===== src/rtl/pdm_stim_tx.sv =====
// First-order sigma-delta (PDM) stimulus transmitter: one-deep sample buffer,
// OSR clocks per sample, complementary PDM pins and underrun accounting.
module pdm_stim_tx #(
  parameter int WIDTH = 8,
  parameter int OSR   = 16
) (
  input  logic             clk,
  input  logic             rst_n,
  input  logic             ena,
  input  logic [WIDTH-1:0] sample_in,
  input  logic             sample_valid,
  output logic             sample_ready,
  output logic             pdm_p,
  output logic             pdm_n,
  output logic             frame_strobe,
  output logic             underrun,
  output logic [7:0]       underrun_cnt,
  output logic             busy
);

  localparam int PW = (OSR > 1) ? $clog2(OSR) : 1;
  localparam logic [PW-1:0] PHASE_LAST = PW'(OSR - 1);

  typedef enum logic {IDLE, RUN} state_t;

  state_t           state, state_nxt;
  logic [WIDTH-1:0] buf_data;
  logic             buf_full;
  logic [WIDTH-1:0] act;
  logic [WIDTH-1:0] acc;
  logic [PW-1:0]    phase;
  logic [WIDTH:0]   sum;
  logic             frame_end;
  logic             accept;
  logic             load;

  assign sum       = {1'b0, acc} + {1'b0, act};
  assign frame_end = (state == RUN) && (phase == PHASE_LAST);
  assign accept    = ena && sample_valid && !buf_full;
  assign load      = ena && buf_full && ((state == IDLE) || frame_end);

  // State register.
  // NOTE: sequential state uses non-blocking assignments so every flop samples
  // pre-edge values regardless of process evaluation order.
  always_ff @(posedge clk or negedge rst_n) begin
    if (!rst_n) state <= IDLE;
    else        state <= state_nxt;
  end

  // Next-state logic.
  // NOTE: default assignment first, so no path leaves state_nxt unassigned (no latch).
  always_comb begin
    state_nxt = state;
    if (!ena) begin
      state_nxt = IDLE;
    end else begin
      case (state)
        IDLE:    if (buf_full) state_nxt = RUN;
        RUN:     state_nxt = RUN;
        default: state_nxt = IDLE;
      endcase
    end
  end

  // Output decode; ready comes straight from the buffer flop.
  always_comb begin
    sample_ready = !buf_full;
    busy         = (state == RUN);
  end

  // Buffer, modulator datapath and status pulses.
  always_ff @(posedge clk or negedge rst_n) begin
    if (!rst_n) begin
      buf_data     <= '0;
      buf_full     <= 1'b0;
      act          <= '0;
      acc          <= '0;
      phase        <= '0;
      pdm_p        <= 1'b0;
      pdm_n        <= 1'b0;
      frame_strobe <= 1'b0;
      underrun     <= 1'b0;
      underrun_cnt <= '0;
    end else begin
      frame_strobe <= 1'b0;
      underrun     <= 1'b0;
      if (!ena) begin
        // Disable flushes the buffer and restarts the modulator from zero.
        buf_full <= 1'b0;
        acc      <= '0;
        phase    <= '0;
        pdm_p    <= 1'b0;
        pdm_n    <= 1'b0;
      end else begin
        if (load) begin
          act          <= buf_data;
          buf_full     <= 1'b0;
          frame_strobe <= 1'b1;
        end
        if (accept) begin
          buf_data <= sample_in;
          buf_full <= 1'b1;
        end
        if (state == IDLE) begin
          acc   <= '0;
          phase <= '0;
          pdm_p <= 1'b0;
          pdm_n <= 1'b0;
        end else begin
          // Accumulator runs across frames so quantisation error carries over.
          acc   <= sum[WIDTH-1:0];
          pdm_p <= sum[WIDTH];
          pdm_n <= !sum[WIDTH];
          phase <= frame_end ? '0 : phase + PW'(1);
          if (frame_end && !buf_full) begin
            underrun <= 1'b1;
            if (underrun_cnt != 8'hFF) underrun_cnt <= underrun_cnt + 8'd1;
          end
        end
      end
    end
  end

endmodule

===== config.mk =====
export PLATFORM = asap7
export DESIGN_NAME = pdm_stim_tx
export DESIGN_NICKNAME = d
export VERILOG_FILES = /design/src/rtl/pdm_stim_tx.sv
export SDC_FILE = /design/constraint.sdc
export NUM_CORES = 1
export LEC_CHECK = 0
export BUFFER_PORTS_ARGS = -buffer_cell BUFx2_ASAP7_75t_R
export CORE_MARGIN = 2.5
export CORE_UTILIZATION = 63
export CORNER = BC
export DETAILED_ROUTE_END_ITERATION = 8
export PLACE_DENSITY = 0.86
export SYNTH_ARGS = -nofsm -noshare
export SYNTH_HDL_FRONTEND = slang
export SYNTH_SLANG_ARGS = --single-unit

===== constraint.sdc =====
# times in ps, capacitances in fF
create_clock -name clk -period 540 [get_ports clk]
set_clock_uncertainty 15 [all_clocks]
set_input_delay 81 -clock clk [delete_from_list [all_inputs] [get_ports clk]]
set_output_delay 81 -clock clk [all_outputs]
set_load 0.5 [all_outputs]

==> flow_results.org, run 1 <==
** Critical path
- Startpoint types :: flop
- Critical path required time :: 553 ps
- Critical-path maximum fanout :: 10
- Critical path capture point type :: flop
- The worst setup path is of the flop to flop kind.
- For this run, the slowest stage of the critical path takes 58 ps.
- The slowest stage of the critical path belongs to the cell DFFASRHQNx1.
- Traced cell by cell, the critical path runs through OR4x1 > AND2x2 > OR3x1 > INVx2 > OA21x2.
- Data on the critical path arrives at its endpoint at 244 ps.

** CTS
- TritonCTS clock tree :: done
- The clock net in this run drives a total of 42 sinks.
- Clock-pin slew was measured on the worst setup and hold paths at 28 ps.
- Buffer depth of the longest clock path :: 2
- Hold-fix buffer count after cts :: 0
- Post-CTS timing repair inserted 0 buffers for setup.
- The number of clock buffers added by TritonCTS is 5.
- In this run, post-CTS repair resized a total of 0 instances.
- Later-pin clock latency in the skew report :: 40 ps
- Clock root buffer master :: BUFx2
- Max H-tree Level :: 2

** Detailed routing
- Wire per inst :: 1.51 um
- Detailed-route wire length :: 469 um
- The final route contains 1845 vias.
- Via count normalized by instance count :: 5.93
- The first detailed-routing pass ran for 2 iterations.
- DRC marker count from the first detailed-route iteration :: 44
- In the routed design, unresolved DRC markers number 0.
- The detail route stage leaves a number of antenna-violating nets equal to 0.

** Timing
- Setup violations remaining at the end of the flow were counted as 0.
- Unrepaired setup endpoints after global routing :: false
- The number of pins with negative max-slew slack in the final report came to 0.
- Setup total negative slack on the finished layout was measured at 0 ps.
- The hold violation count in the final report is 0.
- Post-layout worst setup margin :: 309 ps
- Timing would allow up to 4.32 GHz.
- Part of the cycle the worst path needs :: 42.9%
- Actual slew at the worst max-slew pin :: 140 ps
- Headroom to the max-slew limit came out at 56.3%.
- Subtracting the final worst setup slack from the clock period gives 231 ps.

** Floorplanning
- The die is 12.0 um tall.
- In this run the core area contains 25 standard-cell rows.
- Horiz. Die Dim :: 12.0 um
- Core area :: 46.7 sq um
- Area enclosed by the die boundary :: 144 sq um
- Count of boundary I/O pins :: 26
- Once the floorplan was initialized, standard cells occupied 66.2% of the core.

** Placed design
- In this run the tool buffered the top-level ports with 25 buffer cells.
- The HPWL after detailed placement is 370 um.
- Before CTS, the worst setup slack after placement is 297 ps.
- Placement-stage cell area :: 35.5 sq um
- At the end of routability-driven placement, the weighted congestion stood at 0.513.

** Pwr
- Combinational logic is responsible for 32.1% of the overall power.
- Sequential cells burn 46.8% of the power.
- Leakage power figure :: 17.1 nW
- Net switching power figure :: 0.0000946 W
- Share of power burned in the clock network :: 21.1%
- Internal power contribution :: 0.000171 W
- Share of total power consumed by net switching :: 35.6%
- Peak supply drop :: 1.38 mV
- Power density of the placed cells :: 7360 nW/um^2

** Logic synthesis
- The synthesized netlist occupies a cell area of 30.9 sq um.
- After synthesis, the largest area contributor takes up 51.6% of total cell area.
- Summed over all instances, the cell type with the most area after synthesis is DFFASRHQNx1.
- Number of synthesis warnings :: 1
- Sequential cells were found to cover 51.6% of the synthesized design area.
- Mean instance size in the synthesized netlist :: 0.160 sq um
- The netlist uses 30 different library cells.
- After synthesis, the cell types taking the most area are DFFASRHQNx1 52%, AND2x2 5.7%, XOR2x2 5.2%.
- In the synthesized netlist, the number of instances is 193.
- After synthesis the netlist holds a flip-flop and latch count of 42.

** Run
- The tool flagged a number of max-cap violations equal to 0.

** Layout
- Compared with the post-synthesis result, the final layout area differs by 16.9%.
- The final layout contains 272 nets.
- The post-route netlist has 33.0% of its cells at a drive strength greater than 1.
- In the layout the commonest cells are 42 x DFFASRHQNx1, 42 x TIEHIx1, 31 x BUFx2.
- The repair_antennas step left the layout with diodes totalling 0.
- Final instance area :: 36.1 sq um

** Global routing
- Vias in the first global route :: 1715
- For this run the aggregate overflow at the end of global routing stands at 0.
- Largest net degree at the start of global routing :: 43
- Global-route wire length before repair :: 786 um
- GRT Resource Usage Total :: 4.14%

** Min path
- Hold WC Path Type :: flop to flop

** Status
- Run status :: finished, final reports clean
## worst max-delay path: cells and delay by family, from the launching register on
family,cells,cell delay [ps]
simple gates,3,97
flops,1,58
buf+inv,1,27
compound gates,1,21
## cell type report
type,instances,area (sq um)
Timing Repair Buffer,25,1.82
Multi-Input combinational cell,124,13.6
Inverter,20,0.889
Clock buffer,6,0.437
Clock inverter,2,0.160
Fill cell,232,10.6
Tie cell,42,1.84
Tap cell,50,1.46
Sequential cell,42,15.9
## metal layers
metal	global-route usage [%]	wire length [um]	up-vias	part of all wire [%]
M1	-	-	714	-
M2	8.13	165	1018	35
M3	8.12	231	94	49
M4	2.51	55	19	12
M5	1.52	17	0	3.6
M6	0	0	0	0
M7	0	0	-	0
## cells in the mapped netlist
library cell  instances
INVx1                19
AND2x2               20
NAND3x1               1
AO222x2               1
AOI21x1               8
OAI21x1               8
OR5x1                 1
TIEHIx1               1
OR3x1                 6
MAJx2                 3
XNOR2x1               2
OA21x2                5
NOR3x1                1
NAND2x1               7
OR3x4                 1
INVx2                 1
OA22x2                1
NOR2x1               15
BUFx3                 1
OR2x2                 2
AO21x1               10
OA31x2                2
AND3x1                8
AO21x2                1
XOR2x2               10
AND4x1                1
DFFASRHQNx1          42
XNOR2x2               6
OR4x1                 4
BUFx2                 5
## flip-flops by register name, indices dropped and copies added (netlist names)
name / cells
acc: 8
act: 8
buf_data: 8
buf_full: 1
busy: 1
frame_strobe: 1
pdm_n: 1
pdm_p: 1
phase: 4
underrun: 1
underrun_cnt: 8
## path summary, 6_finish.rpt
kind	from	end	slack [ps]	depth (start not counted)
min in group asynchronous	rst_n	acc[6]	44	1
setup / recovery	phase[0]	act[3]	309	5
max in group asynchronous	rst_n	underrun_cnt[4]	433	1
setup reg to reg	phase[0]	act[3]	309	5
hold reg to reg	underrun_cnt[7]	underrun_cnt[7]	26	1
hold / removal	underrun_cnt[7]	underrun_cnt[7]	26	1
## per-stage QoR
step	power [W]	hold slack (ps)	utilization, %	instances
after floorplan	0.000202	23.9	-	234
after global placement	0.000211	25.8	76.1	303
after detailed placement	0.000212	26.2	76.1	303
after CTS	0.000267	26.2	77.4	311
after global routing	0.000275	27.3	77.4	311
final	0.000266	26.3	77.4	311
## power groups by stage
stage	registers, W	logic [W]	clock network (W)
floorplan	0.000122	0.0000804	0
global placement	0.000127	0.0000839	0
detailed placement	0.000127	0.0000850	0
CTS	0.000125	0.0000852	0.0000569
global route	0.000126	0.0000893	0.0000603
finish	0.000124	0.0000853	0.0000560
## cells by family (layout without fill, tap and decap cells)
logic type      count (synthesis)  after routing  share of synthesized area [%]
xor+xnor                       18             18                           9.44
other cells                     1             42                          0.142
flops                          42             42                           51.6
compound gates                 36             36                           13.3
simple gates                   67             67                           19.9
buf+inv                        26             53                           4.34
fa+ha+maj                       3              3                           1.27
No activity file was read; power rests on OpenSTA's default activity.
==> inputs of run 2 (changes only) <==
--- a/config.mk
+++ b/config.mk
@@ -7,10 +7,10 @@
 export LEC_CHECK = 0
 export BUFFER_PORTS_ARGS = -buffer_cell BUFx2_ASAP7_75t_R
 export CORE_MARGIN = 2.5
-export CORE_UTILIZATION = 63
+export CORE_UTILIZATION = 53
 export CORNER = BC
 export DETAILED_ROUTE_END_ITERATION = 8
-export PLACE_DENSITY = 0.86
+export PLACE_DENSITY = 0.78
 export SYNTH_ARGS = -nofsm -noshare
 export SYNTH_HDL_FRONTEND = slang
 export SYNTH_SLANG_ARGS = --single-unit
==> constraint.sdc (replaced) <==
# times in ps, capacitances in fF
create_clock -name clk -period 210 [get_ports clk]
set_clock_uncertainty 15 [all_clocks]
set_input_delay 31.5 -clock clk [delete_from_list [all_inputs] [get_ports clk]]
set_output_delay 31.5 -clock clk [all_outputs]
set_load 0.5 [all_outputs]
==> run 2 against run 1 <==
Cell area increased by 7.3%; sequential power increased by 150%; non-clock buffer count increased by 32; first-iteration DRC count increased by 25%; worst setup slack got worse by 300 ps; sequential cell count unchanged; register-to-register slack got worse by 300 ps; combinational power increased to 3.0 times the previous value; largest power group unchanged.
==> flow_results.org, run 2 (synthesized netlist as in run 1, its figures left out) <==
** Floorplanning
- Area enclosed by the die boundary :: 160 sq um
- Horiz. Die Dim :: 12.6 um
- The total area inside the core boundary comes to 55.1 sq um.
- In this run the vertical extent of the chip is 12.6 um.
- In this run the count of I/O pins placed on the die edge is 26.
- Effective utilization at floorplan :: 56.0%
- Cell Rows :: 27

** Critical path
- Data arrives at the worst endpoint at 217 ps.
- CP Cell Sequence :: OR4x1 > OR4x1 > AO21x2 > OR4x1 > XNOR2x1
- Startpoint types :: flop
- Cell mode on critical path :: OR4x1
- Critical path capture point type :: flop
- The slowest stage of the critical path belongs to the cell DFFASRHQNx1.
- Critical path required time :: 222 ps
- In this design, the stage delay of the slowest critical-path cell is 47 ps.
- Counting cells, the worst reg-to-reg path comes to 5.
- Worst setup path class :: flop to flop
- In this run the worst path has a maximum fanout of 5.

** CTS
- Clock tree synthesis selected as its root buffer the cell BUFx2.
- Clock-pin slew was measured on the worst setup and hold paths at 27 ps.
- Counting the buffers created by CTS gives 5.
- TritonCTS built the clock tree.
- Sinks on the clock net :: 42
- The H-tree generated during clock tree synthesis spans 2 levels.
- The later pin in the worst-skew pair is clocked with a latency of 40 ps.
- In this run the deepest clock path goes through 2 buffers.

** Global routing
- Global-route wire length before repair :: 852 um
- The via count of the first global-routing pass came to 1850.
- Largest net degree at the start of global routing :: 43
- For this run, the total global-route usage over all layers was measured as 3.98%.
- Total congestion overflow after global routing :: 0

** Placed design
- Weighted congestion reported at the end of routability-driven placement :: 0.533
- In this run the cell area measured after placement is 36.7 sq um.
- During placement, the flow inserted port buffers numbering 25.
- Detailed placement finished with a half-perimeter wire length of 371 um.

** Detailed routing
- Wires add up to 503 um.
- The routed layout has 1939 vias.
- Post-route DRC :: 0
- In this run, the number of DRC markers left after iteration 0 of detailed routing was 55.
- After detailed routing, the number of vias per cell comes to 5.59.
- After detailed routing, the average wire length per cell comes to 1.45 um.
- The first detailed-routing pass ran for 4 iterations.
- In this run the remaining antenna-violating nets after routing total 0.

** Layout
- Across the whole layout, storage elements account for 15.9 sq um.
- Cells fill 70.3% of the core in the end.
- Area growth, synth to finish :: 25.5%
- Nets@finish :: 304
- Combined area of the multi-input logic cells :: 13.6 sq um
- Antenna cell count :: 0
- Commonest non-fill, non-tap cells in the layout :: 50 x BUFx2, 42 x DFFASRHQNx1, 42 x TIEHIx1
- After routing the design area is 38.7 sq um.
- After filler insertion, the fill cell instance count of the layout stands at 290.
- Fraction of layout instances using a drive strength above 1 :: 40.3%
- Leading cell type in the layout, fill and taps excluded :: BUFx2

** Pwr
- Leakage power figure :: 19.4 nW
- Share of total power consumed by net switching :: 34.4%
- The worst-case IR drop observed on VDD is 4.82 mV.
- The clock network accounts for 20.3% of the total power.
- The design draws 0.000704 W.
- Dividing total power by cell area gives a power density of 18200 nW/um^2.
- The internal portion of the total power is 0.000461 W.
- Combinational share of power :: 35.9%
- Net switching power figure :: 0.000242 W
- Sequential cells account for 43.8% of the total power.

** Min path
- Counting instances, the worst hold path has a depth of 3.
- Hold WC Path Type :: primary input to flop

** Timing
- Actual slew at the worst max-slew pin :: 144 ps
- Unrepaired setup endpoints after global routing :: false
- Peak clock frequency supported by timing :: 4.88 GHz
- Slew Limit Headroom :: 55.0%
- Max-slew violation count :: 0
- Total setup violations reported at the end of the flow :: 0
- In the finished design, the share of the clock period the worst path needs comes to 97.6%.
- The clock period could shrink to 205 ps.
- Number of endpoints with negative hold slack in the final report :: 0

** Status
- Run status :: finished, final reports clean

** Run
- Maximum Capacitance Violations :: 0
-- run 2: layout make-up --
class	count	share of cell area, %
Clock buffer	7	1.32
Clock inverter	1	0.188
Sequential cell	42	41.1
Multi-Input combinational cell	124	35.0
Inverter	20	2.30
Tie cell	42	4.74
Tap cell	54	4.06
Timing Repair Buffer	57	11.3
-- run 2: per-stage QoR --
step | instances | setup WS (ps) | setup TNS [ps] | hold WS (ps)
after floorplan | 234 | -2.32 | -2.32 | -0.403
after global placement | 319 | 5.42 | 0 | 25.8
after detailed placement | 319 | 3.26 | 0 | 27.0
after CTS | 345 | 2.65 | 0 | 0.0389
after global routing | 347 | 0.0261 | 0 | 1.39
final | 347 | 5.10 | 0 | 2.91
-- run 2: worst max-delay path: cells and delay by family, from the launching register on --
family	cells	cell delay (ps)
compound gates	1	26
xor+xnor	1	9
flops	1	47
simple gates	3	94
-- run 2: path summary, 6_finish.rpt --
check / start / end / slack, ps
max in group asynchronous: rst_n / buf_data[1] / 139
hold reg to reg: underrun_cnt[7] / underrun_cnt[7] / 28
setup / recovery: phase[2] / underrun_cnt[3] / 5
hold / removal: ena / phase[0] / 3
setup reg to reg: phase[2] / underrun_cnt[3] / 5
min in group asynchronous: rst_n / act[4] / 5
-- run 2: power by group through the flow --
stage               combinational, W  clock (W)  sequential (W)
floorplan                   0.000207          0        0.000313
global placement            0.000243          0        0.000315
detailed placement          0.000246          0        0.000316
CTS                         0.000253   0.000145        0.000308
global route                0.000266   0.000153        0.000312
finish                      0.000253   0.000143        0.000308
-- run 2: what timing repair did --
action	in CTS	in global routing
cloned	0	0
endpoints found under the hold margin	12	6
hold buffers	17	1
resized for setup	0	0
pin swaps	0	2
setup buffers	1	1
setup endpoints to repair	1	1
-- run 2: per-layer routing --
metal / wire length (um) / track usage, % / vias up
M1: - / - / 779
M2: 186 / 8.36 / 1050
M3: 250 / 7.83 / 84
M4: 43 / 1.62 / 24
M5: 21 / 1.60 / 2
M6: 0 / 0 / 0
M7: 0 / 0 / -
==> inputs of run 3 (changes only) <==
--- a/config.mk
+++ b/config.mk
@@ -6,10 +6,12 @@
 export NUM_CORES = 1
 export LEC_CHECK = 0
 export BUFFER_PORTS_ARGS = -buffer_cell BUFx2_ASAP7_75t_R
+export CAP_MARGIN = 5
 export CORE_MARGIN = 2.5
 export CORE_UTILIZATION = 53
 export CORNER = BC
 export DETAILED_ROUTE_END_ITERATION = 8
+export MAX_ROUTING_LAYER = M5
 export PLACE_DENSITY = 0.78
 export SYNTH_ARGS = -nofsm -noshare
 export SYNTH_HDL_FRONTEND = slang
==> run 3 against run 2 <==
Cell area grew 0.23%; sequential power is essentially flat; worst setup slack better by 1.4 ps; sequential share of layout area is 0.093 points lower; cell count increased by 0.29%; global-route usage is 1.3 points higher; utilization up 0.16 points; worst hold slack better by 0.39 ps; first-iteration DRC count rose by 1.8%; wire length rose by 0.40%; fmax grew 0.69%; clock power about the same; critical path type unchanged; critical endpoint unchanged; largest power group unchanged.
==> flow_results.org, run 3 (synthesized netlist as in run 1, its figures left out) <==
** Critical path
- Cell mode on critical path :: OR4x1
- Critical path required time :: 222 ps
- Slowest-stage cell, CP :: DFFASRHQNx1
- CP Cell Sequence :: OR4x1 > OR4x1 > AO21x2 > OR4x1 > XNOR2x1
- In this run the register-to-register setup slack is 6 ps.
- In this run the critical register-to-register path is captured at underrun_cnt[3].
- Buf+Inv Stages, Crit Path :: 0
- The worst setup path is of the flop to flop kind.
- The worst setup path is captured at a flop.
- Startpoint types :: flop
- Worst reg2reg path startpoint :: phase[2]
- Cell family with most CP delay :: simple AND/OR/NAND/NOR gates
- Critical-path maximum fanout :: 5
- At the worst endpoint, the arrival time is 215 ps.
- For the worst flop-to-flop path, the logic depth is 5.
- The largest single stage delay on the critical path is 47 ps.

** Timing
- The worst pin sits at a relative slew slack of 55.5%.
- The tightest hold path in the finished design has a slack of 3.30 ps.
- Setup violations remaining at the end of the flow were counted as 0.
- Actual slew at the worst max-slew pin :: 142 ps
- Number of endpoints with negative hold slack in the final report :: 0
- Counting I/O delays and the setup requirement, the final critical path takes 204 ps.
- Unrepaired setup endpoints after global routing :: false
- Dividing the final minimum period by the clock period gives 96.9%.
- The number of pins with negative max-slew slack in the final report came to 0.
- Peak clock frequency supported by timing :: 4.91 GHz

** CTS
- The clock drives 42 sinks.
- Post_cts resized :: 0
- Max H-tree Level :: 2
- Clock transition at the registers of the reported paths :: 27 ps
- Clock buffers created by TritonCTS :: 5
- Later-pin clock latency in the skew report :: 39 ps
- In this run the deepest clock path goes through 2 buffers.
- In this run the clock root is driven by a BUFx2.
- TritonCTS clock tree :: done

** Placed design
- After detailed placement, the total cell area comes to 36.7 sq um.
- After detailed placement, the design holds a cell count of 319.
- After legalization and detailed placement, the total HPWL measured 374 um.
- Input and output buffers added on the ports amount to 25.
- At the end of routability-driven placement, the weighted congestion stood at 0.569.

** Status
- The flow ran to the end, and the final reports show no timing, DRC or antenna violations.

** Detailed routing
- Post-route DRC :: 0
- In this run, the number of DRC markers left after iteration 0 of detailed routing was 56.
- After detailed routing, the number of vias per cell comes to 5.61.
- The final layout contains routed wiring with a total length of 505 um.
- Number of vias after detailed routing :: 1951
- After detailed routing, the average wire length per cell comes to 1.45 um.
- Post-route antenna net violation count :: 0
- The first detailed-routing pass ran for 3 iterations.

** Global routing
- Global-route wire length before repair :: 861 um
- Most Crowded Layer GR :: M2
- Across every metal layer, demand over resource in global routing totals 5.33%.
- Largest net degree at the start of global routing :: 43
- M3 layer usage reported by global route :: 8.33%
- Grt M4 use :: 1.64%
- The via count of the first global-routing pass is 1832.
- M2 demand-to-capacity share in global routing :: 8.39%
- For this run the aggregate overflow at the end of global routing stands at 0.

** Floorplanning
- Cell Rows :: 27
- The initial utilization of the core area, before any placement, comes to 56.0%.
- The floorplan step set the die height to 12.6 um.
- Horiz. Die Dim :: 12.6 um
- The floorplan step defined a die boundary enclosing 160 sq um.
- The core region is 55.1 sq um.
- Count of boundary I/O pins :: 26

** Layout
- Commonest non-fill, non-tap cells in the layout :: 50 x BUFx2, 42 x DFFASRHQNx1, 42 x TIEHIx1
- Area growth, synth to finish :: 25.7%
- Final instance area :: 38.8 sq um
- 0 antenna diodes ended up in the layout.
- Fraction of layout instances using a drive strength above 1 :: 40.5%
- Leaving out fill and tap cells, the most frequent cell in the layout is BUFx2.
- Nets@finish :: 305
- Number of non-filler instances in the completed layout :: 348

** Pwr
- Share of power burned in the clock network :: 20.2%
- VDD sags by at most 3.55 mV.
- Summing internal, switching and leakage power gives 0.000703 W.
- For this design the static power due to leakage is 19.5 nW.
- Internal power contribution :: 0.000461 W
- Share of total power consumed by net switching :: 34.3%
- Register share of total power :: 43.9%
- Combinational share of power :: 36.0%
- Dividing total power by cell area gives a power density of 18100 nW/um^2.
- For this design the total switching power over the nets is 0.000241 W.

** Min path
- The tightest min-delay check is of the primary input to asynchronous set/reset pin type.

** Run
- Maximum Capacitance Violations :: 0
## run 3: cell types whose count changed in the layout (fill, tap and decap cells not counted), sizes merged
cell	previous run	this run
BUF	64	65
## run 3: worst reg2reg max path, stage by stage (launching register included)
cell,delay (ps)
DFFASRHQNx1,47
OR4x1,33
OR4x1,31
AO21x2,26
OR4x1,30
XNOR2x1,10
## run 3: worst max path at each step
stage                      end  startpoint  depth (start not counted)  slack, ps
6_report       underrun_cnt[3]    phase[2]                          5          6
5_1_grt        underrun_cnt[3]    phase[2]                          5        0.3
4_1_cts        underrun_cnt[3]    phase[3]                          5          3
3_5_place_dp   underrun_cnt[3]    phase[2]                          5          4
3_3_place_gp   underrun_cnt[3]    phase[2]                          5          5
2_1_floorplan  underrun_cnt[3]    phase[0]                          5         -2
## run 3: power by group through the flow
stage	registers, W	logic, W	clock network (W)
3_3_place_gp	0.000315	0.000243	0
5_1_grt	0.000312	0.000266	0.000152
3_5_place_dp	0.000316	0.000246	0
4_1_cts	0.000308	0.000253	0.000144
6_report	0.000308	0.000253	0.000142
2_1_floorplan	0.000313	0.000207	0
## run 3: routing by layer
metal | part of all wire, % | wire [um]
M7 | 0 | 0
M6 | 0 | 0
M5 | 3.2 | 16
M4 | 9.1 | 46
M3 | 51 | 260
M2 | 36 | 182
## run 3: stage by stage
stage                     utilization (%)  setup slack, ps  TNS, ps
after floorplan                         -            -2.32    -2.32
after global placement               66.5             5.46        0
after detailed placement             66.5             3.85        0
after CTS                            70.1             3.21        0
after global routing                 70.4            0.311        0
final                                70.4             6.50        0
## run 3: cell type report
| cell class | instances | area (sq um) |
|---|---|---|
| Fill cell | 286 | 16.3 |
| Sequential cell | 42 | 15.9 |
| Multi-Input combinational cell | 124 | 13.6 |
| Timing Repair Buffer | 58 | 4.45 |
| Tie cell | 42 | 1.84 |
| Tap cell | 54 | 1.57 |
| Inverter | 20 | 0.889 |
| Clock buffer | 7 | 0.510 |
| Clock inverter | 1 | 0.0729 |
## run 3: timing repair
item                                   4_1_cts  5_1_grt
endpoints found under the hold margin       13        0
pin swaps                                    0        3
hold buffers                                18        0
setup buffers                                1        2
setup endpoints to repair                    1        1
